### src/rtl/beta_inst_decoder.sv
// Beta instruction decoder: classifies opcodes, extracts fields, keeps per-class saturating counters.
// Latency: one cycle, from accept to registered output.
// Backpressure: in_ready = !out_valid || out_ready; the output holds while stalled.
module beta_inst_decoder (
  input  logic        CLK,
  input  logic        RESET,
  input  logic        in_valid,
  output logic        in_ready,
  input  logic [31:0] inst,
  output logic        out_valid,
  input  logic        out_ready,
  output logic [2:0]  out_class,
  output logic [5:0]  out_op,
  output logic [4:0]  out_ra,
  output logic [4:0]  out_rb,
  output logic [4:0]  out_rc,
  output logic [31:0] out_lit,
  output logic        out_uses_lit,
  output logic        out_writes_rc,
  input  logic [2:0]  cnt_sel,
  output logic [15:0] cnt_value,
  input  logic        cnt_clear
);

  localparam logic [2:0] C_REG     = 3'd0;
  localparam logic [2:0] C_LIT     = 3'd1;
  localparam logic [2:0] C_BRANCH  = 3'd2;
  localparam logic [2:0] C_LOAD    = 3'd3;
  localparam logic [2:0] C_STORE   = 3'd4;
  localparam logic [2:0] C_ILLEGAL = 3'd5;

  logic [5:0]  op;
  logic [2:0]  d_class;
  logic [4:0]  d_rb;
  logic [31:0] d_lit;
  logic        d_uses_lit;
  logic        d_writes_rc;
  logic        accept;

  assign op       = inst[31:26];
  assign in_ready = !out_valid || out_ready;
  assign accept   = in_valid && in_ready;

  // Operate groups occupy 0x20-0x2F / 0x30-0x3F, each with slot 7 unused.
  always_comb begin
    d_class = C_ILLEGAL;
    if (op[5:4] == 2'b10 && op[2:0] != 3'b111) begin
      d_class = C_REG;
    end else if (op[5:4] == 2'b11 && op[2:0] != 3'b111) begin
      d_class = C_LIT;
    end else begin
      case (op)
        6'h18, 6'h1F:        d_class = C_LOAD;
        6'h19:               d_class = C_STORE;
        6'h1B, 6'h1C, 6'h1D: d_class = C_BRANCH;
        default:             d_class = C_ILLEGAL;
      endcase
    end
  end

  always_comb begin
    d_rb        = (d_class == C_REG) ? inst[15:11] : 5'd0;
    d_uses_lit  = (d_class == C_LIT) || (d_class == C_BRANCH) ||
                  (d_class == C_LOAD) || (d_class == C_STORE);
    d_writes_rc = (d_class == C_REG) || (d_class == C_LIT) ||
                  (d_class == C_BRANCH) || (d_class == C_LOAD);
    d_lit       = d_uses_lit ? {{16{inst[15]}}, inst[15:0]} : 32'd0;
  end

  always_ff @(posedge CLK or posedge RESET) begin
    if (RESET) begin
      out_valid     <= 1'b0;
      out_class     <= 3'd0;
      out_op        <= 6'd0;
      out_ra        <= 5'd0;
      out_rb        <= 5'd0;
      out_rc        <= 5'd0;
      out_lit       <= 32'd0;
      out_uses_lit  <= 1'b0;
      out_writes_rc <= 1'b0;
    end else if (accept) begin
      out_valid     <= 1'b1;
      out_class     <= d_class;
      out_op        <= op;
      out_ra        <= inst[20:16];
      out_rb        <= d_rb;
      out_rc        <= inst[25:21];
      out_lit       <= d_lit;
      out_uses_lit  <= d_uses_lit;
      out_writes_rc <= d_writes_rc;
    end else if (out_ready) begin
      out_valid     <= 1'b0;
    end
  end

  // Index 6 is the total; clear acts before the same-cycle accept is counted.
  logic [15:0] cnt      [0:6];
  logic [15:0] cnt_base [0:6];
  logic        cnt_inc  [0:6];
  logic [15:0] cnt_nxt  [0:6];

  always_comb begin
    for (int i = 0; i < 7; i++) begin
      cnt_base[i] = cnt_clear ? 16'd0 : cnt[i];
      cnt_inc[i]  = accept && ((3'(i) == 3'd6) || (3'(i) == d_class)) &&
                    (cnt_base[i] != 16'hFFFF);
      cnt_nxt[i]  = cnt_base[i] + {15'd0, cnt_inc[i]};
    end
  end

  always_ff @(posedge CLK or posedge RESET) begin
    if (RESET) begin
      for (int i = 0; i < 7; i++) cnt[i] <= 16'd0;
    end else begin
      for (int i = 0; i < 7; i++) cnt[i] <= cnt_nxt[i];
    end
  end

  always_comb begin
    case (cnt_sel)
      3'd0:    cnt_value = cnt[0];
      3'd1:    cnt_value = cnt[1];
      3'd2:    cnt_value = cnt[2];
      3'd3:    cnt_value = cnt[3];
      3'd4:    cnt_value = cnt[4];
      3'd5:    cnt_value = cnt[5];
      3'd6:    cnt_value = cnt[6];
      default: cnt_value = 16'd0;
    endcase
  end

endmodule

### config.mk
export PLATFORM = asap7
export DESIGN_NAME = beta_inst_decoder
export DESIGN_NICKNAME = d
export VERILOG_FILES = /design/src/rtl/beta_inst_decoder.sv
export SDC_FILE = /design/constraint.sdc
export NUM_CORES = 1
export LEC_CHECK = 0
export ABC_AREA = 1
export BUFFER_PORTS_ARGS = -buffer_cell BUFx2_ASAP7_75t_R
export CAP_MARGIN = 20
export CORE_ASPECT_RATIO = 1.75
export CORE_UTILIZATION = 50
export CORNER = WC
export DETAILED_ROUTE_END_ITERATION = 8
export GPL_TIMING_DRIVEN = 0
export MAX_ROUTING_LAYER = M5
export PLACE_DENSITY = 0.71
export SKIP_CTS_REPAIR_TIMING = 1
export SLEW_MARGIN = 10
export SYNTH_ARGS = -nofsm -noshare
export SYNTH_HDL_FRONTEND = slang
export SYNTH_SLANG_ARGS = --single-unit
### constraint.sdc
# times in ps, capacitances in fF
create_clock -name CLK -period 1020 [get_ports CLK]
set_clock_uncertainty 5 [all_clocks]
set_input_delay 102 -clock CLK [delete_from_list [all_inputs] [get_ports CLK]]
set_output_delay 102 -clock CLK [all_outputs]
set_load 0.5 [all_outputs]
### asap7_excerpts/config.mk
# From asap7/config.mk (excerpt)
# The design's config.mk overrides what is set with ?=.
export DONT_USE_CELLS          = *x1p*_ASAP7* *xp*_ASAP7*
export DONT_USE_CELLS          += SDF* ICG*
export MIN_ROUTING_LAYER       ?= M2
export MIN_CLK_ROUTING_LAYER   ?= M4
export MAX_ROUTING_LAYER       ?= M7
### asap7_excerpts/tech.lef
# From asap7/lef/asap7_tech_1x_201209.lef (excerpt)
LAYER M1
  TYPE ROUTING ;
  DIRECTION VERTICAL ;
  PITCH 0.036 ;
  WIDTH 0.018 ;
END M1
LAYER M2
  TYPE ROUTING ;
  DIRECTION HORIZONTAL ;
  WIDTH 0.018 ;
  PITCH 0.045 0.036 ;
END M2
LAYER M3
  TYPE ROUTING ;
  DIRECTION VERTICAL ;
  PITCH 0.036 ;
  WIDTH 0.018 ;
END M3
LAYER M4
  TYPE ROUTING ;
  DIRECTION HORIZONTAL ;
  PITCH 0.048 ;
  WIDTH 0.024 ;
END M4
LAYER M5
  TYPE ROUTING ;
  DIRECTION VERTICAL ;
  PITCH 0.048 ;
  WIDTH 0.024 ;
END M5
LAYER M6
  TYPE ROUTING ;
  DIRECTION HORIZONTAL ;
  PITCH 0.064 ;
  WIDTH 0.032 ;
END M6
LAYER M7
  TYPE ROUTING ;
  DIRECTION VERTICAL ;
  PITCH 0.064 ;
  WIDTH 0.032 ;
  TYPE ROUTING ;
  DIRECTION VERTICAL ;
END M7
# From asap7/lef/asap7sc7p5t_28_R_1x_220121a.lef (excerpt)
SITE asap7sc7p5t
  CLASS CORE ;
  SIZE 0.054 BY 0.270 ;
END asap7sc7p5t
### asap7_excerpts/setRC.tcl
# From asap7/setRC.tcl (excerpt)
# kohm/um and fF/um, for estimates until the routed wires are extracted.
set_layer_rc -layer M2 -resistance 4.62311E-02 -capacitance 1.84542E-01
set_layer_rc -layer M3 -resistance 3.63251E-02 -capacitance 1.53955E-01
set_layer_rc -layer M4 -resistance 2.03083E-02 -capacitance 1.89434E-01
set_layer_rc -layer M5 -resistance 1.93005E-02 -capacitance 1.71593E-01
set_layer_rc -layer M6 -resistance 1.18619E-02 -capacitance 1.76146E-01
set_layer_rc -layer M7 -resistance 1.25311E-02 -capacitance 1.47030E-01
set_wire_rc -signal -resistance 3.23151E-02 -capacitance 1.73323E-01
set_wire_rc -clock -resistance 5.13971E-02 -capacitance 1.44549E-01
### asap7_excerpts/cells.lib
/* Parts of the Liberty data used for synthesis and timing (excerpt, values as in the source). It
   holds, for a selection of cell families, the type with the most instances after synthesis of run
   1. It also covers part of the worst setup path after layout of run 1. Some of that path's arcs
   have their delay table, with only the index points near the path's slews and loads. Where several
   tables fit an arc's edges, the slowest sets its delay; tables that set no delay on this path are
   left out. Units and nominal conditions, the same in each file, are given once. Everything else is
   left out. */
/* asap7/lib/NLDM/asap7sc7p5t_AO_RVT_SS_nldm_211120.lib.gz */
library (asap7sc7p5t_AO_RVT_SS_nldm_211120) {
  delay_model : table_lookup;
  capacitive_load_unit (1,ff);
  leakage_power_unit : "1pW";
  time_unit : "1ps";
  voltage_unit : "1V";
  nom_temperature : 100;
  nom_voltage : 0.63;
  operating_conditions (PVT_0P63V_100C) {
    process : 1;
    temperature : 100;
    voltage : 0.63;
  }
  lu_table_template (delay_template_7x7_x1) {
    variable_1 : input_net_transition;
    variable_2 : total_output_net_capacitance;
  }
  cell (AOI211x1_ASAP7_75t_R) {
    area : 0.17496;
    pin (Y) {
      direction : output;
      function : "(!A1 * !B * !C) + (!A2 * !B * !C)";
      max_capacitance : 46.08;
      timing () {
        related_pin : "B";
        timing_sense : negative_unate;
        timing_type : combinational;
        when : "(!A1 * A2 * !C)";
        cell_fall (delay_template_7x7_x1) {
          index_1 ("80, 160");
          index_2 ("2.88, 5.76");
          values ( \
            "48.2939, 64.6342", \
            "67.1162, 89.456" \
          );
        }
      }
    }
    pin (A1) {
      direction : input;
      capacitance : 0.760731;
    }
    pin (A2) {
      direction : input;
      capacitance : 0.842862;
    }
    pin (B) {
      direction : input;
      capacitance : 0.820116;
    }
    pin (C) {
      direction : input;
      capacitance : 0.904409;
    }
  }
}
/* asap7/lib/NLDM/asap7sc7p5t_INVBUF_RVT_SS_nldm_220122.lib.gz */
library (asap7sc7p5t_INVBUF_RVT_SS_nldm_211120) {
  lu_table_template (delay_template_7x7_x1) {
    variable_1 : input_net_transition;
    variable_2 : total_output_net_capacitance;
  }
  cell (INVx1_ASAP7_75t_R) {
    area : 0.04374;
    leakage_power () {
      value : 707.158;
    }
    pin (Y) {
      direction : output;
      function : "!A";
      max_capacitance : 46.08;
    }
    pin (A) {
      direction : input;
      capacitance : 0.578766;
    }
  }
  cell (INVx2_ASAP7_75t_R) {
    area : 0.05832;
    pin (Y) {
      direction : output;
      function : "!A";
      max_capacitance : 92.16;
      timing () {
        related_pin : "A";
        timing_sense : negative_unate;
        timing_type : combinational;
        cell_fall (delay_template_7x7_x1) {
          index_1 ("160, 320");
          index_2 ("2.88, 5.76, 11.52");
          values ( \
            "42.288, 59.2652, 84.1483", \
            "57.5085, 81.2322, 115.708" \
          );
        }
      }
    }
    pin (A) {
      direction : input;
      capacitance : 1.10936;
    }
  }
}
/* asap7/lib/NLDM/asap7sc7p5t_OA_RVT_SS_nldm_211120.lib.gz */
library (asap7sc7p5t_OA_RVT_SS_nldm_211120) {
  lu_table_template (delay_template_7x7_x1) {
    variable_1 : input_net_transition;
    variable_2 : total_output_net_capacitance;
  }
  cell (OAI21x1_ASAP7_75t_R) {
    area : 0.11664;
    pin (Y) {
      direction : output;
      function : "(!A1 * !A2) + (!B)";
      max_capacitance : 46.08;
      timing () {
        related_pin : "A1";
        timing_sense : negative_unate;
        timing_type : combinational;
        cell_rise (delay_template_7x7_x1) {
          index_1 ("20, 40, 80");
          index_2 ("5.76, 11.52");
          values ( \
            "51.8059, 88.3018", \
            "58.0573, 94.6198", \
            "71.398, 107.616" \
          );
        }
      }
    }
    pin (A1) {
      direction : input;
      capacitance : 1.02824;
    }
    pin (A2) {
      direction : input;
      capacitance : 0.874367;
    }
    pin (B) {
      direction : input;
      capacitance : 1.16756;
    }
  }
}
/* asap7/lib/NLDM/asap7sc7p5t_SEQ_RVT_SS_nldm_220123.lib */
library (asap7sc7p5t_SEQ_RVT_SS_nldm_220123) {
  lu_table_template (delay_template_7x7) {
    variable_1 : input_net_transition;
    variable_2 : total_output_net_capacitance;
  }
  cell (DFFASRHQNx1_ASAP7_75t_R) {
    area : 0.37908;
    leakage_power () {
      value : 4004.39;
    }
    pin (QN) {
      direction : output;
      function : "IQN";
      max_capacitance : 46.08;
      timing () {
        related_pin : "CLK";
        timing_sense : non_unate;
        timing_type : rising_edge;
        cell_fall (delay_template_7x7) {
          index_1 ("5, 10, 20");
          index_2 ("1.44, 2.88, 5.76");
          values ( \
            "89.6984, 103.894, 124.444", \
            "91.5516, 105.75, 126.286", \
            "95.2297, 109.433, 129.978" \
          );
        }
      }
    }
    pin (CLK) {
      direction : input;
      capacitance : 0.433982;
    }
    pin (D) {
      direction : input;
      capacitance : 0.527811;
    }
    pin (RESETN) {
      direction : input;
      capacitance : 0.704025;
    }
    pin (SETN) {
      direction : input;
      capacitance : 1.02641;
    }
    ff (IQN,IQNN) {
      clear : "!SETN";
      clocked_on : "CLK";
      next_state : "!D";
      preset : "!RESETN";
    }
  }
}
/* asap7/lib/NLDM/asap7sc7p5t_SIMPLE_RVT_SS_nldm_211120.lib.gz */
library (asap7sc7p5t_SIMPLE_RVT_SS_nldm_211120) {
  lu_table_template (delay_template_7x7_x1) {
    variable_1 : input_net_transition;
    variable_2 : total_output_net_capacitance;
  }
  cell (NAND2x1_ASAP7_75t_R) {
    area : 0.08748;
    leakage_power () {
      value : 1019.9;
    }
    pin (Y) {
      direction : output;
      function : "(!A) + (!B)";
      max_capacitance : 46.08;
    }
    pin (A) {
      direction : input;
      capacitance : 0.924899;
    }
    pin (B) {
      direction : input;
      capacitance : 0.924444;
    }
  }
  cell (NAND2x2_ASAP7_75t_R) {
    area : 0.1458;
    pin (Y) {
      direction : output;
      function : "(!A) + (!B)";
      max_capacitance : 92.16;
      timing () {
        related_pin : "A";
        timing_sense : negative_unate;
        timing_type : combinational;
        cell_rise (delay_template_7x7_x1) {
          index_1 ("20, 40");
          index_2 ("1.44, 2.88, 5.76");
          values ( \
            "20.1572, 24.9434, 34.3372", \
            "26.9107, 32.4294, 42.0363" \
          );
        }
      }
    }
    pin (A) {
      direction : input;
      capacitance : 1.79122;
    }
    pin (B) {
      direction : input;
      capacitance : 1.91095;
    }
  }
  cell (NOR2x1_ASAP7_75t_R) {
    area : 0.08748;
    leakage_power () {
      value : 1352.53;
    }
    pin (Y) {
      direction : output;
      function : "(!A * !B)";
      max_capacitance : 46.08;
    }
    pin (A) {
      direction : input;
      capacitance : 0.940205;
    }
    pin (B) {
      direction : input;
      capacitance : 0.955654;
    }
  }
}
# The excerpt's cells in the synthesized netlist of run 1
synth_cells_by_type:
  columns: ["lib_cell", "count", "total_area_um2"]
  rows:
  - ["INVx1", 196, 8.573]
  - ["DFFASRHQNx1", 155, 58.757]
  - ["NOR2x1", 153, 13.384]
  - ["NAND2x1", 85, 7.436]
  - ["OAI21x1", 11, 1.283]
  - ["NAND2x2", 4, 0.583]
  - ["INVx2", 2, 0.117]
  - ["AOI211x1", 1, 0.175]
  - ["types not in the excerpt (35)", 463, 55.812]
  - ["all cells", 1070, 146.121]

# Worst setup path after layout of run 1, arc by arc
# Extracted parasitics: loads include the wires, and delays are computed at the effective capacitance, not at the whole load.
layout_launch:
  path_type: "reg-to-reg"
  launch_clock_arrival_ps: 114.2
layout_arcs:
  columns: ["lib_cell", "pins", "edges", "input_wire_delay_ps", "in_slew_ps", "load_fF", "cell_delay_ps"]
  rows:
  - ["DFFASRHQNx1", "CLK->QN", "rise->fall", 0.0, 19.2, 2.78, 107.9]
  - ["OAI21x1", "A1->Y", "fall->rise", 0.3, 59.3, 10.05, 90.6]
  - ["INVx2", "A->Y", "rise->fall", 2.2, 160.5, 4.97, 54.3]
  - ["NAND3x1", "C->Y", "fall->rise", 0.2, 64.8, 5.18, 71.1]
  - ["AOI211x1", "B->Y", "rise->fall", 2.8, 100.0, 4.31, 61.7]
  - ["NAND3x1", "A->Y", "fall->rise", 0.3, 98.6, 3.43, 63.4]
  - ["NOR2x1", "B->Y", "rise->fall", 0.5, 75.1, 1.95, 37.8]
  - ["NAND2x1", "B->Y", "fall->rise", 0.2, 38.9, 0.99, 25.1]
  - ["OAI21x1", "A2->Y", "rise->fall", 0.1, 30.9, 1.81, 22.4]
  - ["NAND2x2", "A->Y", "fall->rise", 0.1, 30.6, 0.59, 20.7]
layout_capture:
  t_arrival_ps: 676.2
  required_time_ps: 1095.3
  path_slack_ps: 419.1

==> impl_summary.md, run 1 <==
Clocking
The maximum count of clock buffers along a single path is 2. The number of sinks driven by the clock tree is 155. The number of levels the H-tree was split into is 4. The number of CTS-inserted buffers is 17. The CTS tree is built.

Clock latency on the worst-skew pair, taken at its later pin, is 116 ps. The clock-pin transition on the worst setup and hold timing paths is 20 ps. Clock tree synthesis selected as its root buffer the cell BUFx8_ASAP7_75t_R.

Cells and area
The count of cells in the finished layout, fillers not included, comes to 1542. In the layout the commonest cells are INVx1_ASAP7_75t_R (195), DFFASRHQNx1_ASAP7_75t_R (155), TIEHIx1_ASAP7_75t_R (155), NOR2x1_ASAP7_75t_R (153), BUFx2_ASAP7_75t_R (150). The share of layout cells above drive strength 1 is 27.0%.

The multi-input combinational cells in the finished layout cover a total of 73.8 sq um. Registers take 58.8 sq um. The library cell used most frequently in the layout, excluding fill and tap cells, is INVx1_ASAP7_75t_R. After filler insertion, the fill cell instance count of the layout stands at 1587. The area growth from synthesis to layout is 19.5%. The net count of the finished layout is 1403. The finished layout cell area is 175 sq um. 0 antenna diodes ended up in the layout.

GRT
Entering global routing, the biggest net connects 34 pins. The via count of the first global-routing pass is 9322. The global-route wire length before repair is 5280 um. In the global route stage, overall resource usage came out at 15.2%. The global-route congestion overflow total is 0.

Critical path
Walking the worst path, the cells encountered are OAI21x1 -> INVx2 -> NAND3x1 -> AOI211x1 -> NAND3x1 -> NOR2x1 -> NAND2x1 -> OAI21x1 -> NAND2x2. The highest net fanout along the worst path is 9. The number of cells traversed by the worst register-to-register path is 9. The most critical setup path has its startpoint at out_valid.

The critical path required time is 1095 ps. The startpoint class of the critical path is a register. The endpoint type of the worst setup path is a register. The launching point of the worst reg2reg path is out_valid. The peak per-stage delay on the critical path is 108 ps. For this design, the slowest cell found on the critical path is DFFASRHQNx1_ASAP7_75t_R. The worst setup path is of the register to register kind. The data arrival time of the worst path is 676 ps. The minimum setup slack among reg-to-reg paths is 419 ps.

The worst register-to-register path ends at cnt[110].

Detailed routing
In the routed design, unresolved DRC markers number 0. The routed length on M3 is 1910 um. After detailed routing, the average wire length per cell comes to 2.28 um. Wire segments on M4 add up to 333 um in the final route. The average via count per standard cell is 6.70. Signal routing reaches up to M5.

The final wirelength is 3510 um. The residual antenna-violating net count after detailed routing is 0. The detailed-routing iteration count for the pre-antenna-repair pass is 6. The detailed router's first-iteration violation count is 286.

The via total after detailed routing is 10.3k. The detailed router put a total of 1140 um of wire on M2.

Synthesis
In this run the cell area of the synthesized design comes to 146 sq um. The synthesized netlist cell count is 1070. The async set-or-reset flop fraction in the synthesized netlist is 100%.

The yosys synthesis warning count is 1. After synthesis the netlist holds a flip-flop and latch count of 155. After synthesis, flip-flops and latches occupy 40.2% of the total area. The number of different library cells used by synthesis comes to 43. Averaged over all synthesized cells, the footprint is 0.137 sq um. The most used flip-flop cell after synthesis is DFFASRHQNx1_ASAP7_75t_R.

Timing
At the pin with the least slew margin, the transition time is 160 ps. The share of the clock period used by the worst path after layout is 58.9%. The count of final max-slew check failures is 0.

Setup repair after global routing left no endpoint under its margin. Static timing analysis puts the maximum clock frequency at 1.66 GHz. The worst hold margin is 11.3 ps. Measured against its own limit, the worst slew margin works out to 49.9%. The total count of hold-check failures in the final report is 0.

Setup violations remaining at the end of the flow were counted as 0. The time the worst path needs with I/O delays and setup is 601 ps.

Min path
The worst hold path begins at inst[7]. The min-delay analysis places its worst path in the category input pin to register. The worst hold path stage count is 2. The path with the worst hold slack has its endpoint at out_lit[7].

Die
116 I/O pins were placed. The horizontal extent of the die is 14.9 um. For this configuration, the core starts out at a cell density of 50.7%. The number of rows created at floorplan is 83. The die covers 367 sq um. The die extent in y is 24.6 um. The area of the core is 288 sq um.

Placed design
The detailed placer's ending HPWL is 2820 um. The number of cells after detailed placement is 1509. The number of port buffers is 114. After detailed placement, the total cell area comes to 168 sq um. At the end of routability-driven placement, the weighted congestion stood at 0.743.

Flow run
Max-cap violations in this run came to 0.

Pwr
Across the VDD grid, the largest voltage drop is 1.35 mV. In this run the power density over the cells is 1760 nW/um^2. For this design the static power due to leakage is 1860 nW.

Run status
The flow ran to the end, and the final reports show no timing, DRC or antenna violations.
## kinds of logic after synthesis
group                  Yosys count  synth area share (%)
AO/OA/AOI/OAI                  141                  11.0
flip-flops                     155                  40.2
buffers and inverters          246                  9.27
XOR/XNOR                        81                  8.95
AND/OR/NAND/NOR                446                  30.5
other                            1                0.0299
## power breakdown
group	leakage, nW	internal, mW	switching (mW)	total, mW
Sequential	295	0.0917	0.00205	0.0941
Combinational	1420	0.0187	0.0257	0.0458
Clock	146	0.101	0.0657	0.167
Total	1860	0.212	0.0934	0.307
## sequential cells by signal, indices dropped and copies added, names as in the netlist
| name | flops |
|---|---|
| cnt | 112 |
| out_lit | 16 |
| out_op | 6 |
| out_ra | 5 |
| out_rb | 5 |
| out_rc | 5 |
| out_class | 3 |
| out_uses_lit | 1 |
| out_valid | 1 |
| out_writes_rc | 1 |
## metrics by stage
stage               total power [mW]  util [%]  setup slack (ps)  TNS (ps)
CTS                            0.309      60.6               411         0
floorplan                      0.125         -               171         0
global route                   0.316      60.6               393         0
detailed placement             0.141      58.2               401         0
global placement               0.140      57.6             -91.2    -12313
finish                         0.307      60.6               419         0
## Yosys cell counts (2+ instances only)
library cell | instances | area (sq um)
AND2x2_ASAP7_75t_R | 53 | 4.64
AND2x4_ASAP7_75t_R | 5 | 0.729
AND3x1_ASAP7_75t_R | 45 | 3.94
AND4x1_ASAP7_75t_R | 12 | 1.22
AO21x1_ASAP7_75t_R | 31 | 2.71
AO22x1_ASAP7_75t_R | 23 | 3.02
AO32x1_ASAP7_75t_R | 46 | 5.37
AOI21x1_ASAP7_75t_R | 13 | 1.52
AOI22x1_ASAP7_75t_R | 3 | 0.437
BUFx12f_ASAP7_75t_R | 6 | 1.57
BUFx2_ASAP7_75t_R | 35 | 2.55
BUFx3_ASAP7_75t_R | 3 | 0.262
BUFx4f_ASAP7_75t_R | 2 | 0.233
DFFASRHQNx1_ASAP7_75t_R | 155 | 58.8
INVx1_ASAP7_75t_R | 196 | 8.57
INVx2_ASAP7_75t_R | 2 | 0.117
NAND2x1_ASAP7_75t_R | 85 | 7.44
NAND2x2_ASAP7_75t_R | 4 | 0.583
NAND3x1_ASAP7_75t_R | 19 | 3.05
NAND3x2_ASAP7_75t_R | 6 | 1.75
NOR2x1_ASAP7_75t_R | 153 | 13.4
NOR2x2_ASAP7_75t_R | 13 | 1.90
NOR3x1_ASAP7_75t_R | 13 | 2.08
OA21x2_ASAP7_75t_R | 7 | 0.714
OA22x2_ASAP7_75t_R | 2 | 0.292
OAI21x1_ASAP7_75t_R | 11 | 1.28
OAI22x1_ASAP7_75t_R | 3 | 0.437
OR3x1_ASAP7_75t_R | 19 | 1.66
OR4x1_ASAP7_75t_R | 14 | 1.43
XNOR2x1_ASAP7_75t_R | 4 | 0.700
XNOR2x2_ASAP7_75t_R | 10 | 1.60
XOR2x1_ASAP7_75t_R | 2 | 0.350
XOR2x2_ASAP7_75t_R | 65 | 10.4
## worst max path at each step
| stage | slack, ps | to |
|---|---|---|
| 2_1_floorplan | 171 | cnt[0] |
| 3_3_place_gp | -91 | cnt[51] |
| 3_5_place_dp | 401 | cnt[110] |
| 4_1_cts | 411 | cnt[110] |
| 5_1_grt | 393 | cnt[110] |
| 6_report | 419 | cnt[110] |
## area by class of cell
cell class	count	area share, %
Clock inverter	12	0.610
Sequential cell	155	33.6
Tap cell	166	2.77
Inverter	199	5.05
Multi-Input combinational cell	668	42.2
Buffer	47	2.73
Tie cell	155	3.88
Timing Repair Buffer	120	5.69
Clock buffer	20	3.37
## metal layers
metal,GRT usage (%),vias up
M1,-,3814
M7,-,-
M2,23.5,5761
M3,26.4,686
M4,2.63,72
M5,3.80,0
M6,-,0
## worst max-delay path: cells and delay by family, from the launching register on
family                 cells  cell delay (ps)
AND/OR/NAND/NOR            5              218
AO/OA/AOI/OAI              3              175
flip-flops                 1              108
buffers and inverters      1               54
(Power assumes the default switching activity.)
==> inputs of run 2 (changes only) <==
--- a/config.mk
+++ b/config.mk
@@ -14,7 +14,7 @@
 export DETAILED_ROUTE_END_ITERATION = 8
 export GPL_TIMING_DRIVEN = 0
 export MAX_ROUTING_LAYER = M5
-export PLACE_DENSITY = 0.71
+export PLACE_DENSITY = 0.74
 export SKIP_CTS_REPAIR_TIMING = 1
 export SLEW_MARGIN = 10
 export SYNTH_ARGS = -nofsm -noshare
==> constraint.sdc (replaced) <==
# times in ps, capacitances in fF
create_clock -name CLK -period 540 [get_ports CLK]
set_clock_uncertainty 5 [all_clocks]
set_input_delay 54 -clock CLK [delete_from_list [all_inputs] [get_ports CLK]]
set_output_delay 54 -clock CLK [all_outputs]
set_load 0.5 [all_outputs]
==> run 2 against run 1 <==
Against the previous run: non-clock buffer count up 64; cell count up 4.2%; die area unchanged; sequential share of layout area down 0.90 points; fmax up 15%; critical endpoint is now cnt[30].
==> impl_summary.md, run 2 (synthesis gave the netlist of run 1 again) <==
Cells and area
The finished layout cell area is 179 sq um (+2.8%). The final cell utilization of the core is 62.3% (+1.7 points). The final non-filler cell total is 1606 (+4.2%). The number of flip-flops under the largest register name came to 112 (unchanged). The register containing the most flip-flops in the final layout is cnt. The share of layout cells above drive strength 1 is 30.3% (+3.3 points). The most common library cell in the layout ignoring fill and taps is BUFx2_ASAP7_75t_R.

The layout filler cell count was 1513 (-4.7%). The number of diodes added for antenna fixing came to 0 (unchanged). The net count reported at finish is 1467 (+4.6%). In the final layout, the registers with the most flip-flops are cnt (112), out_lit (16), out_op (6). The synthesis-to-finish area growth is 22.8%.

In the layout the commonest cells are BUFx2_ASAP7_75t_R (217), INVx1_ASAP7_75t_R (195), DFFASRHQNx1_ASAP7_75t_R (155), TIEHIx1_ASAP7_75t_R (155), NOR2x1_ASAP7_75t_R (152).

Critical path
The signal on the critical path passes through OAI21x1 -> BUFx2 -> NOR2x1 -> NAND2x1 -> NOR2x2 -> AND2x2 -> NAND2x1 -> NOR2x1 -> XOR2x2. The data arrival time of the worst path is 596 ps (-80 ps). The startpoint class of the critical path is a register. The peak per-stage delay on the critical path is 101 ps (-6 ps). The critical path class is register to register. The slowest stage of the critical path is the DFFASRHQNx1_ASAP7_75t_R cell.

The highest net fanout along the worst path is 6 (-3). The critical path required time was 614 ps (-481 ps). The worst setup path is captured at a register.

Detailed routing
The wire length per cell after detailed routing is 2.21 um (-2.8%). The average via count per standard cell is 6.69 (-0.20%). The residual antenna-violating net count after detailed routing came to 0 (unchanged). The detailed router's first-iteration violation count is 274 (-4.2%).

The via total after detailed routing came to 10.7k (+3.9%). The detailed-routing iteration count for the pre-antenna-repair pass is 4 (-2). The final wirelength came to 3550 um (+1.2%). The post-route DRC violation count is 0 (unchanged).

Die
The number of rows created at floorplan is 83 (unchanged). The total die area is 367 sq um (unchanged). The area of the core is 288 sq um (unchanged).

The horizontal extent of the die is 14.9 um (unchanged). The die extent in y is 24.6 um (unchanged). The effective utilization at floorplan was 50.7% (unchanged). The number of I/O pins is 116 (unchanged).

Placed design
The number of port buffers was 114 (unchanged). The final weighted congestion in routability-driven placement came to 0.715 (-3.8%). The worst slack at placement is -59.2 ps (-461 ps). The number of cells after detailed placement is 1507 (-0.13%).

The detailed placer's ending HPWL was 2750 um (-2.6%). The placement-stage cell area is 167 sq um (-0.19%).

Pwr
The maximum resistive drop on vdd is 1.86 mV (+38%). The total leakage power is 1930 nW (+3.7%). The power per cell area is 3300 nW/um^2 (+88%).

GRT
The via count of the first global-routing pass is 9696 (+4.0%). The pin count of the biggest net entering global routing is 52 (+53%). The aggregate global-route resource usage came to 15.2% (+0.056 points). The global-route congestion overflow total was 0 (unchanged). The global-route wire length before repair is 5320 um (+0.83%).

Clocking
The clock network latency to the later pin of the worst-skew pair is 115 ps (-2 ps). The number of sinks driven by the clock tree is 155 (unchanged). The number of levels the H-tree was split into is 4 (unchanged). The maximum count of clock buffers along a single path was 2 (unchanged). The clock-pin transition on the worst setup and hold timing paths is 19 ps (about the same). CTS placed an instance of BUFx8_ASAP7_75t_R at the clock tree root. The CTS tree is built. The number of CTS-inserted buffers is 17 (unchanged).

Run status
The flow ran to the end, and the final reports show no timing, DRC or antenna violations.

Timing
The final number of setup-violating endpoints is 0 (unchanged). The worst hold margin was 3.47 ps (-7.80 ps). The count of final max-slew check failures is 0 (unchanged). The worst setup margin is 17.9 ps (-401 ps).

The normalized max-slew margin was 51.6% (+1.7 points). The transition time at the pin with the least slew margin came to 155 ps (-5.60 ps). The highest clock rate is 1.92 GHz (+15%). The time the worst path needs with I/O delays and setup is 522 ps (-78.9 ps). The total count of hold-check failures in the final report came to 0 (unchanged). The share of the clock period used by the worst path after layout is 96.7% (+38 points).

Min path
In this run the worst hold path is classified as input pin to register.

Flow run
The total of max-cap violations is 0 (unchanged).
-- run 2: cell count changes in the layout (fill, tap and decap cells not counted), moves of 2 or more --
cell	previous run	this run
INVx3_ASAP7_75t_R	5	1
BUFx16f_ASAP7_75t_R	20	17
BUFx24_ASAP7_75t_R	0	2
INVx5_ASAP7_75t_R	2	0
BUFx2_ASAP7_75t_R	150	217
BUFx8_ASAP7_75t_R	2	4
-- run 2: critical path: cells and delay by family (launching register included) --
| kind | cells | cell delay [ps] |
|---|---|---|
| compound gates | 1 | 56 |
| xor+xnor | 1 | 51 |
| buf+inv | 1 | 51 |
| flops | 1 | 101 |
| simple gates | 6 | 218 |
-- run 2: routing by layer --
metal  vias up  routed length, um  track usage (%)
M1        3942                  -                -
M2        6038               1150             23.1
M3         674               1980             27.0
M4          86                306             2.44
M5           0                118             3.90
M6           0                  0                -
M7           -                  0                -
-- run 2: area by class of cell --
type                       count  area [sq um]  area share [%]
tie                          155          6.78            3.78
clock inverter                 7         0.627           0.349
timing repair buffer         184          14.4            8.03
tap                          166          4.84            2.70
multi-input combinational    668          73.8            41.1
buffer                        47          4.77            2.66
clock buffer                  25          6.59            3.67
sequential                   155          58.8            32.7
inverter                     199          8.85            4.93
-- run 2: path summary, 6_finish.rpt --
kind | slack, ps | depth (start not counted) | start | end
min reg2reg | 78 | 1 | cnt[78] | cnt[79]
max | 18 | 9 | out_valid | cnt[30]
max in group asynchronous | 395 | 5 | RESET | cnt[27]
max reg2reg | 18 | 9 | out_valid | cnt[30]
min in group asynchronous | 5 | 4 | RESET | out_lit[3]
min | 3 | 5 | out_ready | out_valid
-- run 2: stage by stage --
step	setup TNS, ps	power [mW]
after global routing	-8.18	0.610
after CTS	-588	0.588
after floorplan	0	0.235
after detailed placement	-466	0.265
final	0	0.592
after global placement	-3174	0.262
-- run 2: report_power, final --
| part | leakage (nW) | internal (mW) | switching [mW] |
|---|---|---|---|
| clock | 151 | 0.206 | 0.117 |
| sequential | 295 | 0.173 | 0.00386 |
| combinational | 1480 | 0.0396 | 0.0507 |
| total | 1930 | 0.419 | 0.171 |
==> inputs of run 3 (changes only) <==
--- a/config.mk
+++ b/config.mk
@@ -5,7 +5,6 @@
 export SDC_FILE = /design/constraint.sdc
 export NUM_CORES = 1
 export LEC_CHECK = 0
-export ABC_AREA = 1
 export BUFFER_PORTS_ARGS = -buffer_cell BUFx2_ASAP7_75t_R
 export CAP_MARGIN = 20
 export CORE_ASPECT_RATIO = 1.75
==> run 3 against run 2 <==
Against the previous run: utilization rose by 2.0 points; die area decreased by 8.7%; cell area down 6.7%; largest power group unchanged; cell count is 10% lower; first-iteration DRC count shrank 30%; critical path depth down 1; fmax down 2.4%; largest cell class unchanged; total power is 2.0% lower; non-clock buffer count rose by 59; global-route usage is 0.37 points higher.
==> impl_summary.md, run 3 <==
Timing
The worst setup margin came to 4.98 ps (-13.0 ps). The highest clock rate is 1.87 GHz (-2.4%). The total count of hold-check failures in the final report is 0 (unchanged). The worst hold margin is 6.47 ps (+3.00 ps).

Setup repair after global routing could not meet its margin everywhere. The count of final max-slew check failures was 0 (unchanged). The share of the clock period used by the worst path after layout was 99.1% (+2.4 points). The post-route setup TNS is 0 ps (unchanged). The time the worst path needs with I/O delays and setup is 535 ps (+13.0 ps). The transition time at the pin with the least slew margin is 157 ps (+1.78 ps). The normalized max-slew margin is 51.0% (-0.56 points). The final number of setup-violating endpoints is 0 (unchanged).

Flow run
The total of max-cap violations is 0 (unchanged).

Clocking
The maximum count of clock buffers along a single path is 2 (unchanged). The root buffer cell chosen for the clock tree is BUFx8_ASAP7_75t_R. The number of sinks driven by the clock tree was 155 (unchanged). TritonCTS built the clock tree. The clock network latency to the later pin of the worst-skew pair came to 115 ps (about the same). The clock-pin transition on the worst setup and hold timing paths is 19 ps (about the same).

The number of CTS-inserted buffers came to 17 (unchanged). The number of levels the H-tree was split into is 4 (unchanged).

Pwr
The total power was 0.581 mW (-2.0%). The power per cell area was 3470 nW/um^2 (+5.1%). The total leakage power is 1850 nW (-4.0%). The maximum resistive drop on vdd is 2.65 mV (+43%).

Run status
The run finished with clean final reports.

Detailed routing
The wire length per cell after detailed routing is 2.35 um (+6.3%). The residual antenna-violating net count after detailed routing is 0 (unchanged). The detailed-routing iteration count for the pre-antenna-repair pass came to 4 (unchanged).

The average via count per standard cell is 6.98 (+4.4%). The post-route DRC violation count is 0 (unchanged). The final wirelength is 3380 um (-4.8%). The via total after detailed routing came to 10.0k (-6.5%).

The detailed router's first-iteration violation count was 192 (-30%).

Critical path
The cell repeated most along the worst path is OR5x1_ASAP7_75t_R. The peak per-stage delay on the critical path is 117 ps (+16 ps). STA classifies the critical path startpoint as a register. The critical path required time is 614 ps (about the same).

The signal on the critical path passes through OR5x1 -> BUFx2 -> OR5x1 -> OAI21x1 -> BUFx6f -> OR4x1 -> XOR2x2 -> AND2x2. The count of buffer and inverter cells on the critical path came to 2 (+1). The worst register-to-register path begins at cnt[82].

The data arrival time of the worst path is 609 ps (+12 ps). The critical register-to-register path endpoint is cnt[88]. The endpoint type of the worst setup path is a register.

For this design, the slowest cell found on the critical path is DFFASRHQNx1_ASAP7_75t_R. The highest net fanout along the worst path is 9 (+3). The minimum setup slack among reg-to-reg paths is 5 ps (-13 ps). The critical path in this run is classified as register to register. In this design, the largest share of critical-path delay is due to simple AND/OR/NAND/NOR gates. The number of cells traversed by the worst register-to-register path is 8 (-1).

Placed design
The detailed placer's ending HPWL is 2570 um (-6.5%). The worst slack at placement is -31.8 ps (+27.4 ps). The placement-stage cell area is 153 sq um (-8.8%). The final weighted congestion in routability-driven placement is 0.687 (-3.8%). The number of cells after detailed placement is 1307 (-13%).

The number of port buffers is 111 (-2.6%).

Cells and area
The final non-filler cell total came to 1439 (-10%). The finished layout cell area is 167 sq um (-6.7%). In the final layout, the registers with the most flip-flops are cnt (112), out_lit (16), out_op (6). The register containing the most flip-flops in the final layout is cnt. Compared with the post-synthesis result, the final layout area differs by 26.8%. The number of flip-flops under the largest register name is 112 (unchanged). Leaving out fill and tap cells, the most frequent cell in the layout is BUFx2_ASAP7_75t_R. The net count reported at finish is 1311 (-11%).

The library cells used most frequently in the layout, excluding fill and tap cells, are BUFx2_ASAP7_75t_R (273), DFFASRHQNx1_ASAP7_75t_R (155), TIEHIx1_ASAP7_75t_R (155), NOR2x1_ASAP7_75t_R (68), INVx1_ASAP7_75t_R (67). The final cell utilization of the core is 64.3% (+2.0 points). The share of layout cells above drive strength 1 was 43.2% (+13 points). The number of diodes added for antenna fixing was 0 (unchanged).

Synthesis
The synthesized area per cell is 0.150 sq um (+9.7%). The async set-or-reset flop fraction in the synthesized netlist is 100% (unchanged). The number of register bits inferred by synthesis came to 155 (unchanged). The post-synthesis instance area is 132 sq um (-9.7%). Of all cell types, the one taking the most synthesized area is DFFASRHQNx1_ASAP7_75t_R.

The most used flip-flop cell after synthesis is DFFASRHQNx1_ASAP7_75t_R. The sequential area share after synthesis is 44.5% (+4.3 points). The distinct cell type count after synthesis is 37 (-14%). In the post-synthesis netlist, the biggest area contributors are DFFASRHQNx1_ASAP7_75t_R (45%), XNOR2x2_ASAP7_75t_R (7.3%), NOR2x1_ASAP7_75t_R (4.6%), OR3x1_ASAP7_75t_R (4.0%), BUFx2_ASAP7_75t_R (3.6%). Counting instances in the post-synthesis netlist gives the leading cell types as DFFASRHQNx1_ASAP7_75t_R (155), NOR2x1_ASAP7_75t_R (69), INVx1_ASAP7_75t_R (68).

The synthesized netlist cell count came to 881 (-18%). By instance count, the leading cell after synthesis is DFFASRHQNx1_ASAP7_75t_R. The proportion of netlist area held by the largest area contributor came to 44.5% (+4.3 points). The yosys synthesis warning count was 1 (unchanged).

Die
The total die area is 335 sq um (-8.7%). The die extent in y came to 23.5 um (-4.6%). The horizontal extent of the die was 14.3 um (-4.3%). The number of rows created at floorplan is 79 (-4.8%).

The area of the core is 260 sq um (-9.6%). The number of I/O pins is 116 (unchanged). The effective utilization at floorplan came to 50.7% (about the same).

GRT
The global-route congestion overflow total is 0 (unchanged). The global-route wire length before repair is 4950 um (-7.0%). The via count of the first global-routing pass came to 8659 (-11%). The pin count of the biggest net entering global routing was 47 (-9.6%). The aggregate global-route resource usage is 15.6% (+0.37 points).

Min path
The class of the tightest hold or removal check is input pin to asynchronous set/reset pin.
## run 3: worst max path at each step
stage               from       to  slack, ps  cells after the start
2_1_floorplan    cnt[50]  cnt[58]          3                      9
3_3_place_gp   cnt_clear  cnt[83]        -36                      9
3_5_place_dp     cnt[50]  cnt[58]        -32                      9
4_1_cts          cnt[50]  cnt[49]        -41                      9
5_1_grt          cnt[49]  cnt[58]         -2                      9
6_report         cnt[82]  cnt[88]          5                      8
## run 3: logic make-up after synthesis
family	share of synthesized area, %
flops	44.5
other cells	0.0331
xor+xnor	8.88
compound gates	16.0
simple gates	24.0
buf+inv	6.55
## run 3: final cells by class
type,count,area [sq um]
fill,1367,93.0
multi-input combinational,584,64.6
sequential,155,58.8
timing repair buffer,217,16.9
tie,155,6.78
clock buffer,24,6.42
buffer,73,5.85
tap,158,4.61
inverter,68,3.05
clock inverter,5,0.394
## run 3: worst min-delay path: cells and delay by family
family | cells | cell delay [ps]
buffers and inverters | 4 | 114
## run 3: metal layers
metal	routed length [um]	vias to the layer above	GRT usage (%)
M7	0	-	-
M6	0	0	-
M5	143	0	4.79
M4	315	74	2.95
M3	1840	650	26.4
M2	1090	5633	24.1
M1	-	3687	-
## run 3: where the power goes
group	switching, mW	total [mW]	internal, mW
clock network	0.111	0.310	0.199
logic	0.0486	0.0909	0.0409
registers	0.00472	0.180	0.174
total	0.164	0.581	0.415
